<file path="config.mk">
export PLATFORM = asap7
export DESIGN_NAME = vend_dp_gen_flat
export DESIGN_NICKNAME = d
export VERILOG_FILES = /design/src/rtl/vend_dp_gen_if.sv /design/src/rtl/vend_dp_gen.sv /design/src/flat_wrapper.sv
export SDC_FILE = /design/constraint.sdc
export NUM_CORES = 1
export LEC_CHECK = 0
export BUFFER_PORTS_ARGS = -buffer_cell BUFx4_ASAP7_75t_R
export CAP_MARGIN = 15
export CORE_AREA = 1 1 18.1 18.3
export CORNER = BC
export CTS_BUF_LIST = BUFx4_ASAP7_75t_R BUFx8_ASAP7_75t_R
export DETAILED_ROUTE_END_ITERATION = 6
export DIE_AREA = 0 0 19.1 19.3
export MAX_ROUTING_LAYER = M5
export PLACE_DENSITY = 0.82
export SLEW_MARGIN = 20
export SYNTH_ARGS = -nofsm -noshare
export SYNTH_HDL_FRONTEND = slang
export SYNTH_SLANG_ARGS = --single-unit
</file>
<file path="constraint.sdc">
# times in ps, capacitances in fF
create_clock -name in_clka -period 878 [get_ports in_clka]
set_clock_uncertainty 20 [all_clocks]
set_input_delay 131.7 -clock in_clka [delete_from_list [all_inputs] [get_ports in_clka]]
set_output_delay 131.7 -clock in_clka [all_outputs]
set_load 5 [all_outputs]
</file>
<file path="src/rtl/vend_dp_gen_if.sv">
// Bus bundle between the vending datapath and its environment:
// command/keypad/coin-acceptor inputs, hopper handshake and status outputs.
interface vend_dp_gen_if #(
  parameter int N_ITEMS = 4,
  parameter int MONEY_W = 16
);
  logic [1:0]         in_cmd;
  logic [N_ITEMS-1:0] in_sel;
  logic               in_inserted_5;
  logic               in_inserted_1;
  logic               in_inserted_05;
  logic               in_inserted_025;
  logic               in_coin_ready;

  logic [N_ITEMS-1:0] out_stock;
  logic [N_ITEMS-1:0] out_csel;
  logic [N_ITEMS-1:0] out_spit;
  logic [MONEY_W-1:0] out_credit;
  logic [MONEY_W-1:0] out_total;
  logic               out_sol_ok;
  logic               out_coin_valid;
  logic [1:0]         out_coin_type;
  logic               out_busy;
  logic               out_err;

  // Environment side: FSM, keypad, coin acceptor and hopper
  modport master (
    output in_cmd, in_sel, in_inserted_5, in_inserted_1, in_inserted_05,
           in_inserted_025, in_coin_ready,
    input  out_stock, out_csel, out_spit, out_credit, out_total, out_sol_ok,
           out_coin_valid, out_coin_type, out_busy, out_err
  );

  // Datapath side
  modport slave (
    input  in_cmd, in_sel, in_inserted_5, in_inserted_1, in_inserted_05,
           in_inserted_025, in_coin_ready,
    output out_stock, out_csel, out_spit, out_credit, out_total, out_sol_ok,
           out_coin_valid, out_coin_type, out_busy, out_err
  );
endinterface

</file>
<file path="src/rtl/vend_dp_gen.sv">
// Vending datapath: item selection, credit and coin inventory, greedy exact
// change planning ($1/$0.50/$0.25) and coin-by-coin payout to the hopper.
// Money is counted in quarters. All flops update on the falling clock edge.
module vend_dp_gen #(
  parameter int                          N_ITEMS    = 4,
  parameter int                          MONEY_W    = 16,
  parameter int                          CNT_W      = 8,
  parameter logic [N_ITEMS*MONEY_W-1:0]  PRICE_LIST = {16'd14, 16'd12, 16'd10, 16'd8},
  parameter logic [N_ITEMS*CNT_W-1:0]    INIT_STOCK = {8'd1, 8'd4, 8'd4, 8'd4},
  parameter logic [CNT_W-1:0]            INIT_C1    = 8'd2,
  parameter logic [CNT_W-1:0]            INIT_C05   = 8'd2,
  parameter logic [CNT_W-1:0]            INIT_C025  = 8'd0
) (
  input  logic          in_clka,
  input  logic          in_restart,
  vend_dp_gen_if.slave  bus
);

  localparam logic [1:0] CMD_SITEM  = 2'b00;
  localparam logic [1:0] CMD_SMONEY = 2'b01;
  localparam logic [1:0] CMD_CLEAR  = 2'b10;
  localparam logic [1:0] CMD_START  = 2'b11;

  localparam logic [1:0] COIN_1   = 2'b00;
  localparam logic [1:0] COIN_05  = 2'b01;
  localparam logic [1:0] COIN_025 = 2'b10;

  localparam logic [MONEY_W:0]   INS_5_W   = (MONEY_W+1)'(5'd20);
  localparam logic [MONEY_W:0]   INS_1_W   = (MONEY_W+1)'(3'd4);
  localparam logic [MONEY_W:0]   INS_05_W  = (MONEY_W+1)'(2'd2);
  localparam logic [MONEY_W:0]   INS_025_W = (MONEY_W+1)'(1'd1);
  localparam logic [CNT_W-1:0]   CNT_ONE   = CNT_W'(1'b1);
  localparam logic [CNT_W-1:0]   CNT_MAX   = {CNT_W{1'b1}};
  localparam logic [MONEY_W-1:0] MONEY_ZERO = {MONEY_W{1'b0}};
  localparam logic [CNT_W-1:0]   CNT_ZERO   = {CNT_W{1'b0}};

  typedef enum logic [1:0] {
    ST_IDLE   = 2'd0,
    ST_VEND   = 2'd1,
    ST_PAYOUT = 2'd2
  } state_t;

  typedef struct packed {
    logic             ok;
    logic [CNT_W-1:0] n1;
    logic [CNT_W-1:0] n05;
    logic [CNT_W-1:0] n025;
  } plan_t;

  // Greedy change: as many $1 as possible, then $0.50, then $0.25, each
  // limited by the coins actually held; ok when nothing is left over.
  function automatic plan_t greedy_plan(input logic [MONEY_W-1:0] x,
                                        input logic [CNT_W-1:0]   c1,
                                        input logic [CNT_W-1:0]   c05,
                                        input logic [CNT_W-1:0]   c025);
    logic [MONEY_W-1:0] rem;
    logic [MONEY_W-1:0] quo;
    logic [MONEY_W-1:0] lim;
    logic [MONEY_W-1:0] n1_w;
    logic [MONEY_W-1:0] n05_w;
    logic [MONEY_W-1:0] n025_w;
    plan_t              p;
    quo    = x >> 2'd2;
    lim    = MONEY_W'(c1);
    n1_w   = (quo < lim) ? quo : lim;
    rem    = x - (n1_w << 2'd2);
    quo    = rem >> 2'd1;
    lim    = MONEY_W'(c05);
    n05_w  = (quo < lim) ? quo : lim;
    rem    = rem - (n05_w << 2'd1);
    lim    = MONEY_W'(c025);
    n025_w = (rem < lim) ? rem : lim;
    rem    = rem - n025_w;
    p.ok   = (rem == MONEY_ZERO);
    p.n1   = CNT_W'(n1_w);
    p.n05  = CNT_W'(n05_w);
    p.n025 = CNT_W'(n025_w);
    return p;
  endfunction

  // Coin counters stick at full scale instead of wrapping
  function automatic logic [CNT_W-1:0] sat_inc(input logic [CNT_W-1:0] v);
    return (v == CNT_MAX) ? v : v + CNT_ONE;
  endfunction

  state_t             state_r, state_n;
  logic [CNT_W-1:0]   stock_r [N_ITEMS];
  logic [N_ITEMS-1:0] csel_r;
  logic [N_ITEMS-1:0] spit_r;
  logic [MONEY_W-1:0] credit_r;
  logic [CNT_W-1:0]   c1_r, c05_r, c025_r;
  logic [CNT_W-1:0]   n1_r, n05_r, n025_r;
  logic               err_r;

  logic               clear_s;
  logic [MONEY_W-1:0] total_s;
  plan_t              plan_s;
  logic               sol_ok_s;
  logic [MONEY_W:0]   ins_s;
  logic [MONEY_W:0]   sum_s;
  logic               pending_s;
  logic               one_left_s;
  logic [CNT_W+1:0]   left_sum_s;
  logic [1:0]         coin_type_s;
  logic [MONEY_W-1:0] coin_val_s;
  logic               do_start_s, do_vend_s, do_drop_s, latch_plan_s, accept_s, set_err_s;

  assign clear_s = (bus.in_cmd == CMD_CLEAR);

  // Price total of the confirmed selection
  always_comb begin
    total_s = MONEY_ZERO;
    for (int i = 0; i < N_ITEMS; i++) begin
      if (csel_r[i]) begin
        total_s = total_s + PRICE_LIST[i*MONEY_W +: MONEY_W];
      end else begin
        total_s = total_s;
      end
    end
  end

  // Change plan for the current credit; in VEND the selection is already
  // cleared, so the same plan is the payout plan latched into PAYOUT
  always_comb begin
    plan_s   = greedy_plan(credit_r - total_s, c1_r, c05_r, c025_r);
    sol_ok_s = (credit_r >= total_s) && plan_s.ok;
  end

  // Value inserted this cycle and overflow-checked new credit
  always_comb begin
    ins_s = (bus.in_inserted_5   ? INS_5_W   : {(MONEY_W+1){1'b0}})
          + (bus.in_inserted_1   ? INS_1_W   : {(MONEY_W+1){1'b0}})
          + (bus.in_inserted_05  ? INS_05_W  : {(MONEY_W+1){1'b0}})
          + (bus.in_inserted_025 ? INS_025_W : {(MONEY_W+1){1'b0}});
    sum_s = {1'b0, credit_r} + ins_s;
  end

  // Coin currently offered: largest denomination still left in the plan
  always_comb begin
    pending_s  = (n1_r != CNT_ZERO) || (n05_r != CNT_ZERO) || (n025_r != CNT_ZERO);
    left_sum_s = {2'b00, n1_r} + {2'b00, n05_r} + {2'b00, n025_r};
    one_left_s = (left_sum_s == (CNT_W+2)'(1'b1));
    if (n1_r != CNT_ZERO) begin
      coin_type_s = COIN_1;
      coin_val_s  = MONEY_W'(3'd4);
    end else if (n05_r != CNT_ZERO) begin
      coin_type_s = COIN_05;
      coin_val_s  = MONEY_W'(2'd2);
    end else if (n025_r != CNT_ZERO) begin
      coin_type_s = COIN_025;
      coin_val_s  = MONEY_W'(1'd1);
    end else begin
      coin_type_s = COIN_1;
      coin_val_s  = MONEY_ZERO;
    end
  end

  // Next state and datapath actions for this cycle
  always_comb begin
    state_n      = state_r;
    do_start_s   = 1'b0;
    do_vend_s    = 1'b0;
    do_drop_s    = 1'b0;
    latch_plan_s = 1'b0;
    accept_s     = 1'b0;
    set_err_s    = 1'b0;
    if (clear_s) begin
      state_n = ST_IDLE;
    end else begin
      case (state_r)
        ST_IDLE: begin
          case (bus.in_cmd)
            CMD_START: do_start_s = 1'b1;
            CMD_SITEM: begin
              if (sol_ok_s && (total_s != MONEY_ZERO)) begin
                do_vend_s = 1'b1;
              end else begin
                do_vend_s = 1'b0;
              end
            end
            CMD_SMONEY: begin
              state_n = ST_VEND;
              if (sol_ok_s) begin
                do_vend_s = 1'b1;
              end else begin
                do_drop_s = 1'b1;
              end
            end
            default: state_n = ST_IDLE;
          endcase
        end
        ST_VEND: begin
          state_n      = ST_PAYOUT;
          latch_plan_s = 1'b1;
        end
        ST_PAYOUT: begin
          if (!pending_s) begin
            state_n   = ST_IDLE;
            set_err_s = (credit_r != MONEY_ZERO);
          end else if (bus.in_coin_ready) begin
            accept_s = 1'b1;
            if (one_left_s) begin
              state_n   = ST_IDLE;
              set_err_s = (credit_r != coin_val_s);
            end else begin
              state_n = ST_PAYOUT;
            end
          end else begin
            state_n = ST_PAYOUT;
          end
        end
        default: state_n = ST_IDLE;
      endcase
    end
  end

  // FSM state register
  always_ff @(negedge in_clka or posedge in_restart) begin
    if (in_restart) begin
      state_r <= ST_IDLE;
    end else begin
      state_r <= state_n;
    end
  end

  // Credit, selection, stock, coin inventory, payout plan and error flag
  always_ff @(negedge in_clka or posedge in_restart) begin
    if (in_restart) begin
      for (int i = 0; i < N_ITEMS; i++) stock_r[i] <= INIT_STOCK[i*CNT_W +: CNT_W];
      csel_r   <= {N_ITEMS{1'b0}};
      spit_r   <= {N_ITEMS{1'b0}};
      credit_r <= MONEY_ZERO;
      c1_r     <= INIT_C1;
      c05_r    <= INIT_C05;
      c025_r   <= INIT_C025;
      n1_r     <= CNT_ZERO;
      n05_r    <= CNT_ZERO;
      n025_r   <= CNT_ZERO;
      err_r    <= 1'b0;
    end else if (clear_s) begin
      for (int i = 0; i < N_ITEMS; i++) stock_r[i] <= INIT_STOCK[i*CNT_W +: CNT_W];
      csel_r   <= {N_ITEMS{1'b0}};
      spit_r   <= {N_ITEMS{1'b0}};
      credit_r <= MONEY_ZERO;
      c1_r     <= INIT_C1;
      c05_r    <= INIT_C05;
      c025_r   <= INIT_C025;
      n1_r     <= CNT_ZERO;
      n05_r    <= CNT_ZERO;
      n025_r   <= CNT_ZERO;
      err_r    <= 1'b0;
    end else begin
      spit_r <= {N_ITEMS{1'b0}};
      if (do_start_s) begin
        for (int i = 0; i < N_ITEMS; i++) begin
          csel_r[i] <= (csel_r[i] ^ bus.in_sel[i]) && (stock_r[i] != CNT_ZERO);
        end
        // an overflowing insertion is dropped as a whole
        if (!sum_s[MONEY_W]) begin
          credit_r <= sum_s[MONEY_W-1:0];
          if (bus.in_inserted_1)   c1_r   <= sat_inc(c1_r);
          if (bus.in_inserted_05)  c05_r  <= sat_inc(c05_r);
          if (bus.in_inserted_025) c025_r <= sat_inc(c025_r);
        end
      end
      if (do_vend_s) begin
        credit_r <= credit_r - total_s;
        spit_r   <= csel_r;
        csel_r   <= {N_ITEMS{1'b0}};
        for (int i = 0; i < N_ITEMS; i++) begin
          if (csel_r[i]) stock_r[i] <= stock_r[i] - CNT_ONE;
        end
      end
      if (do_drop_s) begin
        csel_r <= {N_ITEMS{1'b0}};
      end
      if (latch_plan_s) begin
        n1_r   <= plan_s.n1;
        n05_r  <= plan_s.n05;
        n025_r <= plan_s.n025;
      end
      if (accept_s) begin
        credit_r <= credit_r - coin_val_s;
        case (coin_type_s)
          COIN_1: begin
            n1_r <= n1_r - CNT_ONE;
            c1_r <= c1_r - CNT_ONE;
          end
          COIN_05: begin
            n05_r <= n05_r - CNT_ONE;
            c05_r <= c05_r - CNT_ONE;
          end
          COIN_025: begin
            n025_r <= n025_r - CNT_ONE;
            c025_r <= c025_r - CNT_ONE;
          end
          default: n1_r <= n1_r;
        endcase
      end
      if (set_err_s) begin
        err_r <= 1'b1;
      end
    end
  end

  // Output mapping from the state registers
  always_comb begin
    for (int i = 0; i < N_ITEMS; i++) bus.out_stock[i] = (stock_r[i] != CNT_ZERO);
    bus.out_csel       = csel_r;
    bus.out_spit       = spit_r;
    bus.out_credit     = credit_r;
    bus.out_total      = total_s;
    bus.out_sol_ok     = sol_ok_s;
    bus.out_coin_valid = (state_r == ST_PAYOUT) && pending_s;
    bus.out_coin_type  = coin_type_s;
    bus.out_busy       = (state_r != ST_IDLE);
    bus.out_err        = err_r;
  end

endmodule
</file>
<file path="src/flat_wrapper.sv">
// flat-port wrapper written by rule: the top's interface ports become plain ports
module vend_dp_gen_flat 
#(
  parameter int                          N_ITEMS    = 4,
  parameter int                          MONEY_W    = 16,
  parameter int                          CNT_W      = 8,
  parameter logic [N_ITEMS*MONEY_W-1:0]  PRICE_LIST = {16'd14, 16'd12, 16'd10, 16'd8},
  parameter logic [N_ITEMS*CNT_W-1:0]    INIT_STOCK = {8'd1, 8'd4, 8'd4, 8'd4},
  parameter logic [CNT_W-1:0]            INIT_C1    = 8'd2,
  parameter logic [CNT_W-1:0]            INIT_C05   = 8'd2,
  parameter logic [CNT_W-1:0]            INIT_C025  = 8'd0
)
  (in_clka, in_restart, bus_in_cmd, bus_in_sel, bus_in_inserted_5, bus_in_inserted_1, bus_in_inserted_05, bus_in_inserted_025, bus_in_coin_ready, bus_out_stock, bus_out_csel, bus_out_spit, bus_out_credit, bus_out_total, bus_out_sol_ok, bus_out_coin_valid, bus_out_coin_type, bus_out_busy, bus_out_err);
  vend_dp_gen_if #(.N_ITEMS(N_ITEMS), .MONEY_W(MONEY_W)) bus_i ();
  input  logic in_clka;
  input  logic in_restart;
  input wire logic [$bits(bus_i.in_cmd)-1:0] bus_in_cmd;
  input wire logic [$bits(bus_i.in_sel)-1:0] bus_in_sel;
  input wire logic [$bits(bus_i.in_inserted_5)-1:0] bus_in_inserted_5;
  input wire logic [$bits(bus_i.in_inserted_1)-1:0] bus_in_inserted_1;
  input wire logic [$bits(bus_i.in_inserted_05)-1:0] bus_in_inserted_05;
  input wire logic [$bits(bus_i.in_inserted_025)-1:0] bus_in_inserted_025;
  input wire logic [$bits(bus_i.in_coin_ready)-1:0] bus_in_coin_ready;
  output wire logic [$bits(bus_i.out_stock)-1:0] bus_out_stock;
  output wire logic [$bits(bus_i.out_csel)-1:0] bus_out_csel;
  output wire logic [$bits(bus_i.out_spit)-1:0] bus_out_spit;
  output wire logic [$bits(bus_i.out_credit)-1:0] bus_out_credit;
  output wire logic [$bits(bus_i.out_total)-1:0] bus_out_total;
  output wire logic [$bits(bus_i.out_sol_ok)-1:0] bus_out_sol_ok;
  output wire logic [$bits(bus_i.out_coin_valid)-1:0] bus_out_coin_valid;
  output wire logic [$bits(bus_i.out_coin_type)-1:0] bus_out_coin_type;
  output wire logic [$bits(bus_i.out_busy)-1:0] bus_out_busy;
  output wire logic [$bits(bus_i.out_err)-1:0] bus_out_err;
  assign bus_i.in_cmd = bus_in_cmd;
  assign bus_i.in_sel = bus_in_sel;
  assign bus_i.in_inserted_5 = bus_in_inserted_5;
  assign bus_i.in_inserted_1 = bus_in_inserted_1;
  assign bus_i.in_inserted_05 = bus_in_inserted_05;
  assign bus_i.in_inserted_025 = bus_in_inserted_025;
  assign bus_i.in_coin_ready = bus_in_coin_ready;
  assign bus_out_stock = bus_i.out_stock;
  assign bus_out_csel = bus_i.out_csel;
  assign bus_out_spit = bus_i.out_spit;
  assign bus_out_credit = bus_i.out_credit;
  assign bus_out_total = bus_i.out_total;
  assign bus_out_sol_ok = bus_i.out_sol_ok;
  assign bus_out_coin_valid = bus_i.out_coin_valid;
  assign bus_out_coin_type = bus_i.out_coin_type;
  assign bus_out_busy = bus_i.out_busy;
  assign bus_out_err = bus_i.out_err;
  vend_dp_gen #(.N_ITEMS(N_ITEMS), .MONEY_W(MONEY_W), .CNT_W(CNT_W), .PRICE_LIST(PRICE_LIST), .INIT_STOCK(INIT_STOCK), .INIT_C1(INIT_C1), .INIT_C05(INIT_C05), .INIT_C025(INIT_C025)) u_core (.in_clka(in_clka), .in_restart(in_restart), .bus(bus_i));
endmodule
</file>
# Word-level counts from Yosys, hierarchy flattened

Index checks and enable logic that the tools add are counted.

Add/sub/neg operators: 27
Multiply operators: 0
Divide/modulo/power cells: 0
$lt $le $gt $ge: 4
Equality and inequality tests: 15
Shift operators: 0
Muxes and demuxes: 98
Bitwise operators: 4
Reduce and logical (&&, ||, !) cells: 38

Operators by type and width:

| kind                                             | count |
|---|---|
| two-way mux 8 bit                                | 36 |
| two-way mux 16 bit                               | 11 |
| subtractor 16 bit                                | 5 |
| subtractor 8 x 1 -> 8 bit, second input constant | 10 |
| two-way mux 32 bit                               | 2 |
| nonzero test 8 bit                               | 7 |
| adder 17 bit                                     | 3 |
| adder 16 x 4 -> 16 bit, second input constant    | 2 |
| nonzero test 16 bit                              | 2 |
| two-way mux 4 bit                                | 7 |
| two-way mux 1 bit                                | 26 |
| adder 8 x 1 -> 8 bit, second input constant      | 3 |
| equality test 8 bit, second input constant       | 3 |
| adder 16 x 17 -> 17 bit                          | 1 |
| >= comparator 16 bit                             | 1 |
| zero test 16 bit                                 | 1 |
| less-than comparator 16 x 8 -> 1 bit             | 1 |
| two-way mux 2 bit                                | 8 |
| inequality test 16 bit                           | 1 |
| one-hot mux 8 bit (2 select lines)               | 1 |
| less-than comparator 15 x 8 -> 1 bit             | 1 |
| two-way mux 15 bit                               | 1 |
| less-than comparator 14 x 8 -> 1 bit             | 1 |
| two-way mux 14 bit                               | 1 |
| other kinds (21)                                 | 51 |

Flip-flop bits (word level): 107
Bits in latches: 0
RAM bits: 0
Memory bits (read-only): 0
Bits of input ports: 13
Output and inout bits: 50
Logic and storage cells: 201
Memories kept: 0

# Logic depth before layout (Yosys ltp)

Gate-level depths: netlist of run 1.

Depth in word-level cells: 27
Mapped depth: 39
Gate-level depth less buffers: 32

==> results_dict.tcl, run 1 <==
set metrics [dict create \
    holdBufCountCts 0 \
    synth_most_common_cell "INVx1" \
    portBuffers 51 \
    wirelength_um 4440 \
    gr-total-overflow 0 \
    core-area_um2 290 \
    synthTopCellsByArea "DFFASRHQNx1 (24%), XNOR2x2 (7.6%), AND2x2 (5.0%)" \
    dr_total_vias 15300 \
    cts_tree "done" \
    cts_buffers 9 \
    drv_cap 0 \
    antenna_cells 0 \
    holdPathStages 2 \
    wl_m4_um 671 \
    finalHoldViolCount 0 \
    start_util 0.574 \
    worstSetupPathType "flip-flop to primary output" \
    synth-seq-area-share 0.244 \
    cts_buffer_depth 2 \
    cp.arrival_ps 1188 \
    finalSetupViolations 41 \
    slew_viol_final 0 \
    avgSynthCellArea_um2 0.127 \
    fillCellCount 1270 \
    track_usage 0.190 \
    syn_area_um2 167 \
    violations "setup timing" \
    critPathRequiredTime_ps 726 \
    rsz0062_at_grt "yes" \
    rr_worst_depth 34 \
    fin_setup_tns_ps -1715 \
    rows 63 \
    area_delta_synth_final_pct 28.4 \
    synthArstFlopShare 1.00 \
    hold_class "flip-flop to flip-flop" \
    dr_wl_m3_um 2330 \
    r2r-start "u_core.bus.out_csel[1]" \
    clk_latency_ps 74 \
    start_kind "flip-flop" \
    max-slew-margin-rel 0.526 \
    cts-root-buf "BUFx4" \
    worst_path_max_delay_cell "DFFASRHQNx1" \
    drt-pass1-iter-count 4 \
    ys_seq_elements 107 \
    crit_path_end_kind "primary output" \
    ant_nets 0 \
    whs_ps 30.7 \
    ys.flop_type "DFFASRHQNx1" \
    worstMarginPinSlew_ps 152 \
    drive_above_1_share 0.451 \
    fp.dieArea_um2 369 \
    synth_top_area_share 0.244 \
    max_stage_delay_ps 51 \
    status "finished with violations" \
    holdCritStartpoint "u_core.bus.out_err" \
    drc 0 \
    place_congestion 0.689 \
    m2_length_um 1330 \
    holdPathEnd "u_core.bus.out_err" \
    cts_sinks 107 \
    grt_max_degree 78 \
    viasPerCell 7.75 \
    htree_levels 3 \
    die_h_um 19.3 \
    reg2reg_to "u_core.stock_r[13]" \
    netlist-cell-type-count 56 \
    ys_warn_count 1 \
    io_pins 63 \
    dp_hpwl_um 3300 \
    routedWlPerCell_um 2.26 \
    die_w_um 19.1 \
    r2r_slack_ps 24 \
    synth_top_cells_by_count "INVx1 (114), DFFASRHQNx1 (107), AND2x2 (95), AND3x1 (94), NAND2x1 (87)" \
    grt_pass1_vias 14100 \
    layout_setup_ws_ps -462 \
    syn_inst 1313 \
    clk_pin_slew_ps 12 \
    synth_top_area_cell "DFFASRHQNx1" \
    cp_max_fo 7 \
    grt_pass1_wl_um 6890 \
    nets 1863 \
    worst_path_most_repeated_cell "INVx1" \
    drt-initial-drc-count 384 \
]
==> critical path, delay by kind of cell, from the launching register on <==
kind,cells,cell delay (ps)
AND/OR/NAND/NOR,13,245
AO/OA/AOI/OAI,10,238
buffers and inverters,5,70
adder cells (fa/ha/maj),3,69
flip-flops,1,51
==> worst max-delay path by stage <==
stage	endpoint	slack, ps	start	cells after the start
after CTS	bus_out_sol_ok	-455	u_core.bus.out_csel[3]	31
final	bus_out_sol_ok	-462	u_core.bus.out_csel[1]	31
after global routing	bus_out_sol_ok	-481	u_core.bus.out_csel[3]	32
after floorplan	bus_out_sol_ok	-474	u_core.bus.out_csel[1]	31
after detailed placement	bus_out_sol_ok	-391	u_core.bus.out_csel[3]	30
after global placement	bus_out_sol_ok	-379	u_core.bus.out_csel[3]	31
==> metal layers <==
metal  global-route usage  vias up  share of wire
M4                 0.0421      167           0.15
M3                  0.321     1386           0.52
M1                      -     5545              -
M5                 0.0315        0          0.025
M6                      -        0              0
M7                      -        -              0
M2                  0.308     8152           0.30
==> through the flow <==
stage                     cell area [um2]  instances  setup slack, ps   util
final                                 214       1967             -462  0.737
after global routing                  214       1967             -481  0.737
after CTS                             213       1964             -455  0.734
after detailed placement              202       1830             -391  0.697
after global placement                202       1830             -379  0.697
after floorplan                       173       1429             -474      -
==> flip-flops by register name, summed over array words and instances, names as in the netlist <==
signal                 count
u_core.c1_r                8
u_core.bus.out_credit     16
u_core.n025_r              8
u_core.c025_r              8
u_core.n05_r               8
u_core.bus.out_csel        4
u_core.c05_r               8
u_core.bus.out_spit        4
u_core.state_r             2
u_core.bus.out_err         1
u_core.stock_r            32
u_core.n1_r                8
==> logic make-up (layout without fill, tap and decap cells) <==
| kind of cell | Yosys count | in the layout | synth area share |
|---|---|---|---|
| AOI/OAI and AO/OA | 359 | 359 | 0.265 |
| xor gates and xnor gates | 99 | 99 | 0.0957 |
| adders and majority gates | 31 | 31 | 0.0306 |
| buffers and inverters | 208 | 620 | 0.0762 |
| DFF | 107 | 107 | 0.244 |
| other | 2 | 118 | 0.000525 |
| and+or+nand+nor | 507 | 507 | 0.288 |
==> timing repair <==
| item | 4_1_cts | 5_1_grt |
|---|---|---|
| resized for setup | 30 | 10 |
| setup endpoints to repair | 43 | 42 |
| setup buffers | 12 | 6 |
| pin swaps | 36 | 27 |
==> layout by cell type, fill, tap and decap left out, types with 46 or more instances in the layout <==
cell and n:
BUFx3 314, INVx1 212, DFFASRHQNx1 107, TIEHIx1 107, AND2x2 91, AND3x1 86
NAND2x1 80, XNOR2x2 79, AO21x1 74, OA21x2 65, BUFx4 55, OR3x1 52
NOR2x1 46
==> area by class of cell <==
class / count / area, um2 / area share
Clock buffer: 9 / 0.919 / 0.00430
Clock inverter: 114 / 7.17 / 0.0336
Inverter: 115 / 5.42 / 0.0254
Multi-Input combinational cell: 996 / 115 / 0.539
Sequential cell: 107 / 40.6 / 0.190
Tap cell: 126 / 3.67 / 0.0172
Tie cell: 118 / 5.16 / 0.0241
Timing Repair Buffer: 382 / 35.7 / 0.167
Power of run 1 is not shown: default switching activity piles up to over one toggle a cycle in this logic, so the estimate is an artifact.
==> run 2: changes to the inputs <==
--- a/config.mk
+++ b/config.mk
@@ -12,8 +12,9 @@
 export CTS_BUF_LIST = BUFx4_ASAP7_75t_R BUFx8_ASAP7_75t_R
 export DETAILED_ROUTE_END_ITERATION = 6
 export DIE_AREA = 0 0 19.1 19.3
-export MAX_ROUTING_LAYER = M5
+export GPL_ROUTABILITY_DRIVEN = 0
 export PLACE_DENSITY = 0.82
+export SETUP_SLACK_MARGIN = 2.0
 export SLEW_MARGIN = 20
 export SYNTH_ARGS = -nofsm -noshare
 export SYNTH_HDL_FRONTEND = slang
==> results_dict.tcl, run 2 (synthesis results as in run 1) <==
set metrics [dict create \
    grt_pass1_vias 14400 \
    drc 0 \
    grt_max_degree 78 \
    start_kind "flip-flop" \
    cts_buffer_depth 2 \
    core-area_um2 290 \
    cts-root-buf "BUFx4" \
    drv_cap 0 \
    fin_setup_tns_ps -2254 \
    drive_above_1_share 0.456 \
    fillCellCount 1269 \
    worst_path_max_delay_cell "DFFASRHQNx1" \
    critPathRequiredTime_ps 726 \
    final_cell_mix "BUFx3 (335), INVx1 (212), DFFASRHQNx1 (107), TIEHIx1 (107), AND2x2 (91)" \
    regMostFlops "u_core.stock_r" \
    cts_tree "done" \
    worst_path_most_repeated_cell "FAx1" \
    clk_pin_slew_ps 13 \
    worstSetupPathType "flip-flop to primary output" \
    layout_setup_ws_ps -464 \
    cts_sinks 107 \
    finalHoldViolCount 0 \
    antenna_cells 0 \
    die_w_um 19.1 \
    portBuffers 51 \
    fp.dieArea_um2 369 \
    dp_hpwl_um 3310 \
    io_pins 63 \
    holdBufCountCts 0 \
    mostFrequentLayoutCell "BUFx3" \
    slew_viol_final 0 \
    ant_nets 0 \
    gr-total-overflow 0 \
    crit_path_end_kind "primary output" \
    violations "setup timing" \
    htree_levels 3 \
    routedWlPerCell_um 2.39 \
    worstMarginPinSlew_ps 160 \
    cts_buffers 9 \
    fin_util 0.739 \
    grt_pass1_wl_um 7230 \
    multi_input_area_um2 115 \
    post-place-ws_ps -392 \
    die_h_um 19.3 \
    max_stage_delay_ps 47 \
    largest_reg_flops 32 \
    wirelength_um 4730 \
    hold_class "flip-flop to flip-flop" \
    track_usage 0.154 \
    nets 1879 \
    finalSetupViolations 41 \
    max-slew-margin-rel 0.500 \
    area_delta_synth_final_pct 28.9 \
    viasPerCell 7.83 \
    cp.arrival_ps 1190 \
    status "finished with violations" \
    rsz0062_at_grt "yes" \
    drt-pass1-iter-count 4 \
    drt-initial-drc-count 348 \
    cp_max_fo 6 \
    start_util 0.574 \
    rows 63 \
    dr_total_vias 15500 \
    regArea_um2 40.6 \
    clk_latency_ps 74 \
]
-- run 2: area by class of cell --
type,count,area share
clock buffer,9,0.00428
clock inverter,114,0.0344
inverter,115,0.0251
tie,118,0.0241
multi-input combinational,996,0.535
timing repair buffer,398,0.171
tap,126,0.0171
sequential,107,0.189
-- run 2: metrics by stage --
step                      cells  hold slack [ps]  instance area, um2
final                      1983             29.6                 215
after detailed placement   1828             29.2                 202
after global placement     1828             29.4                 202
after floorplan            1429             29.7                 173
after global routing       1983             30.5                 215
after CTS                  1972             29.7                 213
-- run 2: final timing paths --
| check | startpoint | endpoint | slack, ps | cells after the start |
|---|---|---|---|---|
| max in group asynchronous | in_restart | u_core.c025_r[5] | 232 | 3 |
| setup / recovery | u_core.bus.out_csel[3] | bus_out_sol_ok | -464 | 32 |
| min in group asynchronous | in_restart | u_core.stock_r[22] | 514 | 2 |
| setup reg to reg | u_core.bus.out_csel[3] | u_core.stock_r[12] | 22 | 34 |
| hold / removal | u_core.bus.out_err | u_core.bus.out_err | 30 | 2 |
| hold reg to reg | u_core.bus.out_err | u_core.bus.out_err | 30 | 2 |
-- run 2: what timing repair did --
item                                    4_1_cts  5_1_grt
gates resized for setup                      32        9
endpoints found under the setup margin       43       43
pin swaps                                    26       27
setup buffers                                23       14
-- run 2: per-layer routing --
metal  wire, um  global-route usage
M6            0                   0
M2         1350               0.315
M3         2430               0.328
M5          218              0.0593
M4          729              0.0482
M7            0                   0
-- run 2: critical path: cells and delay by family (launching register included) --
family | cells | cell delay (ps)
and+or+nand+nor | 10 | 161
AOI/OAI and AO/OA | 9 | 215
buffers and inverters | 6 | 83
DFF | 1 | 47
adders and majority gates | 4 | 88
xor gates and xnor gates | 3 | 80
Power of run 2 is left out for the same reason.
==> run 3: changes to the inputs <==
--- a/config.mk
+++ b/config.mk
@@ -10,10 +10,12 @@
 export CORE_AREA = 1 1 18.1 18.3
 export CORNER = BC
 export CTS_BUF_LIST = BUFx4_ASAP7_75t_R BUFx8_ASAP7_75t_R
+export CTS_CLUSTER_SIZE = 10
 export DETAILED_ROUTE_END_ITERATION = 6
 export DIE_AREA = 0 0 19.1 19.3
 export GPL_ROUTABILITY_DRIVEN = 0
 export PLACE_DENSITY = 0.82
+export RECOVER_POWER = 100
 export SETUP_SLACK_MARGIN = 2.0
 export SLEW_MARGIN = 20
 export SYNTH_ARGS = -nofsm -noshare
==> constraint.sdc (replaced) <==
# times in ps, capacitances in fF
create_clock -name in_clka -period 1120 [get_ports in_clka]
set_clock_uncertainty 20 [all_clocks]
set_input_delay 168 -clock in_clka [delete_from_list [all_inputs] [get_ports in_clka]]
set_output_delay 168 -clock in_clka [all_outputs]
set_load 5 [all_outputs]
==> results_dict.tcl, run 3 (synthesis results as in run 1) <==
set metrics [dict create \
    status "finished with violations" \
    violations "capacitance limit, slew limit, setup timing" \
    core-area_um2 290 \
    max_stage_delay_ps 59 \
    viasPerCell 7.68 \
    worstSetupPathType "flip-flop to primary output" \
    cts_buffers 9 \
    die_h_um 19.3 \
    io_pins 63 \
    cp_max_fo 7 \
    die_w_um 19.1 \
    max-slew-margin-rel -0.0957 \
    grt_pass1_wl_um 6510 \
    finalNonFillerCells 1922 \
    rsz0062_at_grt "yes" \
    drv_cap 1 \
    largest_reg_flops 32 \
    start_util 0.574 \
    cts_buffer_depth 2 \
    cts_tree "done" \
    regArea_um2 40.6 \
    holdCritStartpoint "u_core.bus.out_err" \
    routedWlPerCell_um 2.16 \
    top_layer "M5" \
    wl_m4_um 632 \
    cts-root-buf "BUFx4" \
    worst_path_most_repeated_cell "FAx1" \
    rows 63 \
    drt-initial-drc-count 400 \
    hold_class "flip-flop to flip-flop" \
    setup.worst_path.start "u_core.bus.out_csel[3]" \
    start_kind "flip-flop" \
    wirelength_um 4150 \
    nets 1818 \
    cts_sinks 107 \
    multi_input_area_um2 114 \
    drive_above_1_share 0.425 \
    htree_levels 3 \
    clk_latency_ps 69 \
    numPlacedInstances 1798 \
    portBuffers 51 \
    drc 0 \
    dr_wl_m3_um 2090 \
    r2r-start "u_core.bus.out_csel[3]" \
    critPathRequiredTime_ps 932 \
    fin_util 0.710 \
    clk_pin_slew_ps 11 \
    worstMarginPinSlew_ps 351 \
    layout_setup_ws_ps -370 \
    track_usage 0.137 \
    ant_nets 0 \
    area_delta_synth_final_pct 23.8 \
    holdBufCountCts 0 \
    stdcell_area_um2 206 \
    post_dp_cell_area_um2 199 \
    fillCellCount 1361 \
    dp_hpwl_um 3250 \
    worst_path_max_delay_cell "DFFASRHQNx1" \
    crit_path_end_kind "primary output" \
    finalSetupViolations 1 \
    m2_length_um 1290 \
    slew_viol_final 53 \
    grt_max_degree 79 \
    final_cell_mix "BUFx3 (253), INVx1 (218), DFFASRHQNx1 (107), TIEHIx1 (107)" \
    grt_pass1_vias 13700 \
    drt-pass1-iter-count 4 \
    antenna_cells 0 \
    dr_total_vias 14800 \
    finalHoldViolCount 0 \
    regMostFlops "u_core.stock_r" \
    cp.arrival_ps 1302 \
    gr-total-overflow 0 \
    mostFrequentLayoutCell "BUFx3" \
    fp.dieArea_um2 369 \
]
[run 3: worst paths after layout]
kind	endpoint	slack (ps)	cells past startpoint
min in group asynchronous	u_core.stock_r[17]	728	2
worst max register to register	u_core.stock_r[16]	265	33
max in group asynchronous	u_core.bus.out_credit[15]	210	3
worst min register to register	u_core.bus.out_err	30	2
worst min-delay path	u_core.bus.out_err	30	2
worst max-delay path	bus_out_sol_ok	-370	30
[run 3: worst max-delay path: cells and delay by family, from the launching register on]
| kind | cells | cell delay (ps) |
|---|---|---|
| buffers and inverters | 4 | 51 |
| AND/OR/NAND/NOR | 10 | 189 |
| flip-flops | 1 | 59 |
| XOR/XNOR | 2 | 54 |
| adder cells (fa/ha/maj) | 4 | 94 |
| AO/OA/AOI/OAI | 10 | 219 |
[run 3: repair_timing]
| item | 4_1_cts | 5_1_grt |
|---|---|---|
| setup buffers | 2 | 0 |
| setup endpoints to repair | 1 | 1 |
| gates resized for setup | 1 | 2 |
| pin swaps | 2 | 3 |
[run 3: cell type report]
cell class                 instances  share of cell area
tap                              126              0.0178
timing repair buffer             337               0.147
clock inverter                   114              0.0322
tie                              118              0.0250
clock buffer                       9             0.00446
inverter                         115              0.0249
sequential                       107               0.197
multi-input combinational        996               0.551
[run 3: routing by layer]
| layer | global-route usage | vias up |
|---|---|---|
| M2 | 0.298 | 7903 |
| M7 | 0 | - |
| M3 | 0.290 | 1261 |
| M1 | - | 5454 |
| M5 | 0.0360 | 0 |
| M6 | 0 | 0 |
| M4 | 0.0441 | 147 |
[run 3: metrics by stage]
step	worst slack [ps]	hold WS [ps]	TNS, ps
floorplan	-389	29.7	-450
global placement	-298	29.7	-1148
detailed placement	-305	29.8	-1260
CTS	-374	30.0	-374
global route	-392	31.2	-392
finish	-370	29.8	-370
Power of run 3 is left out for the same reason.
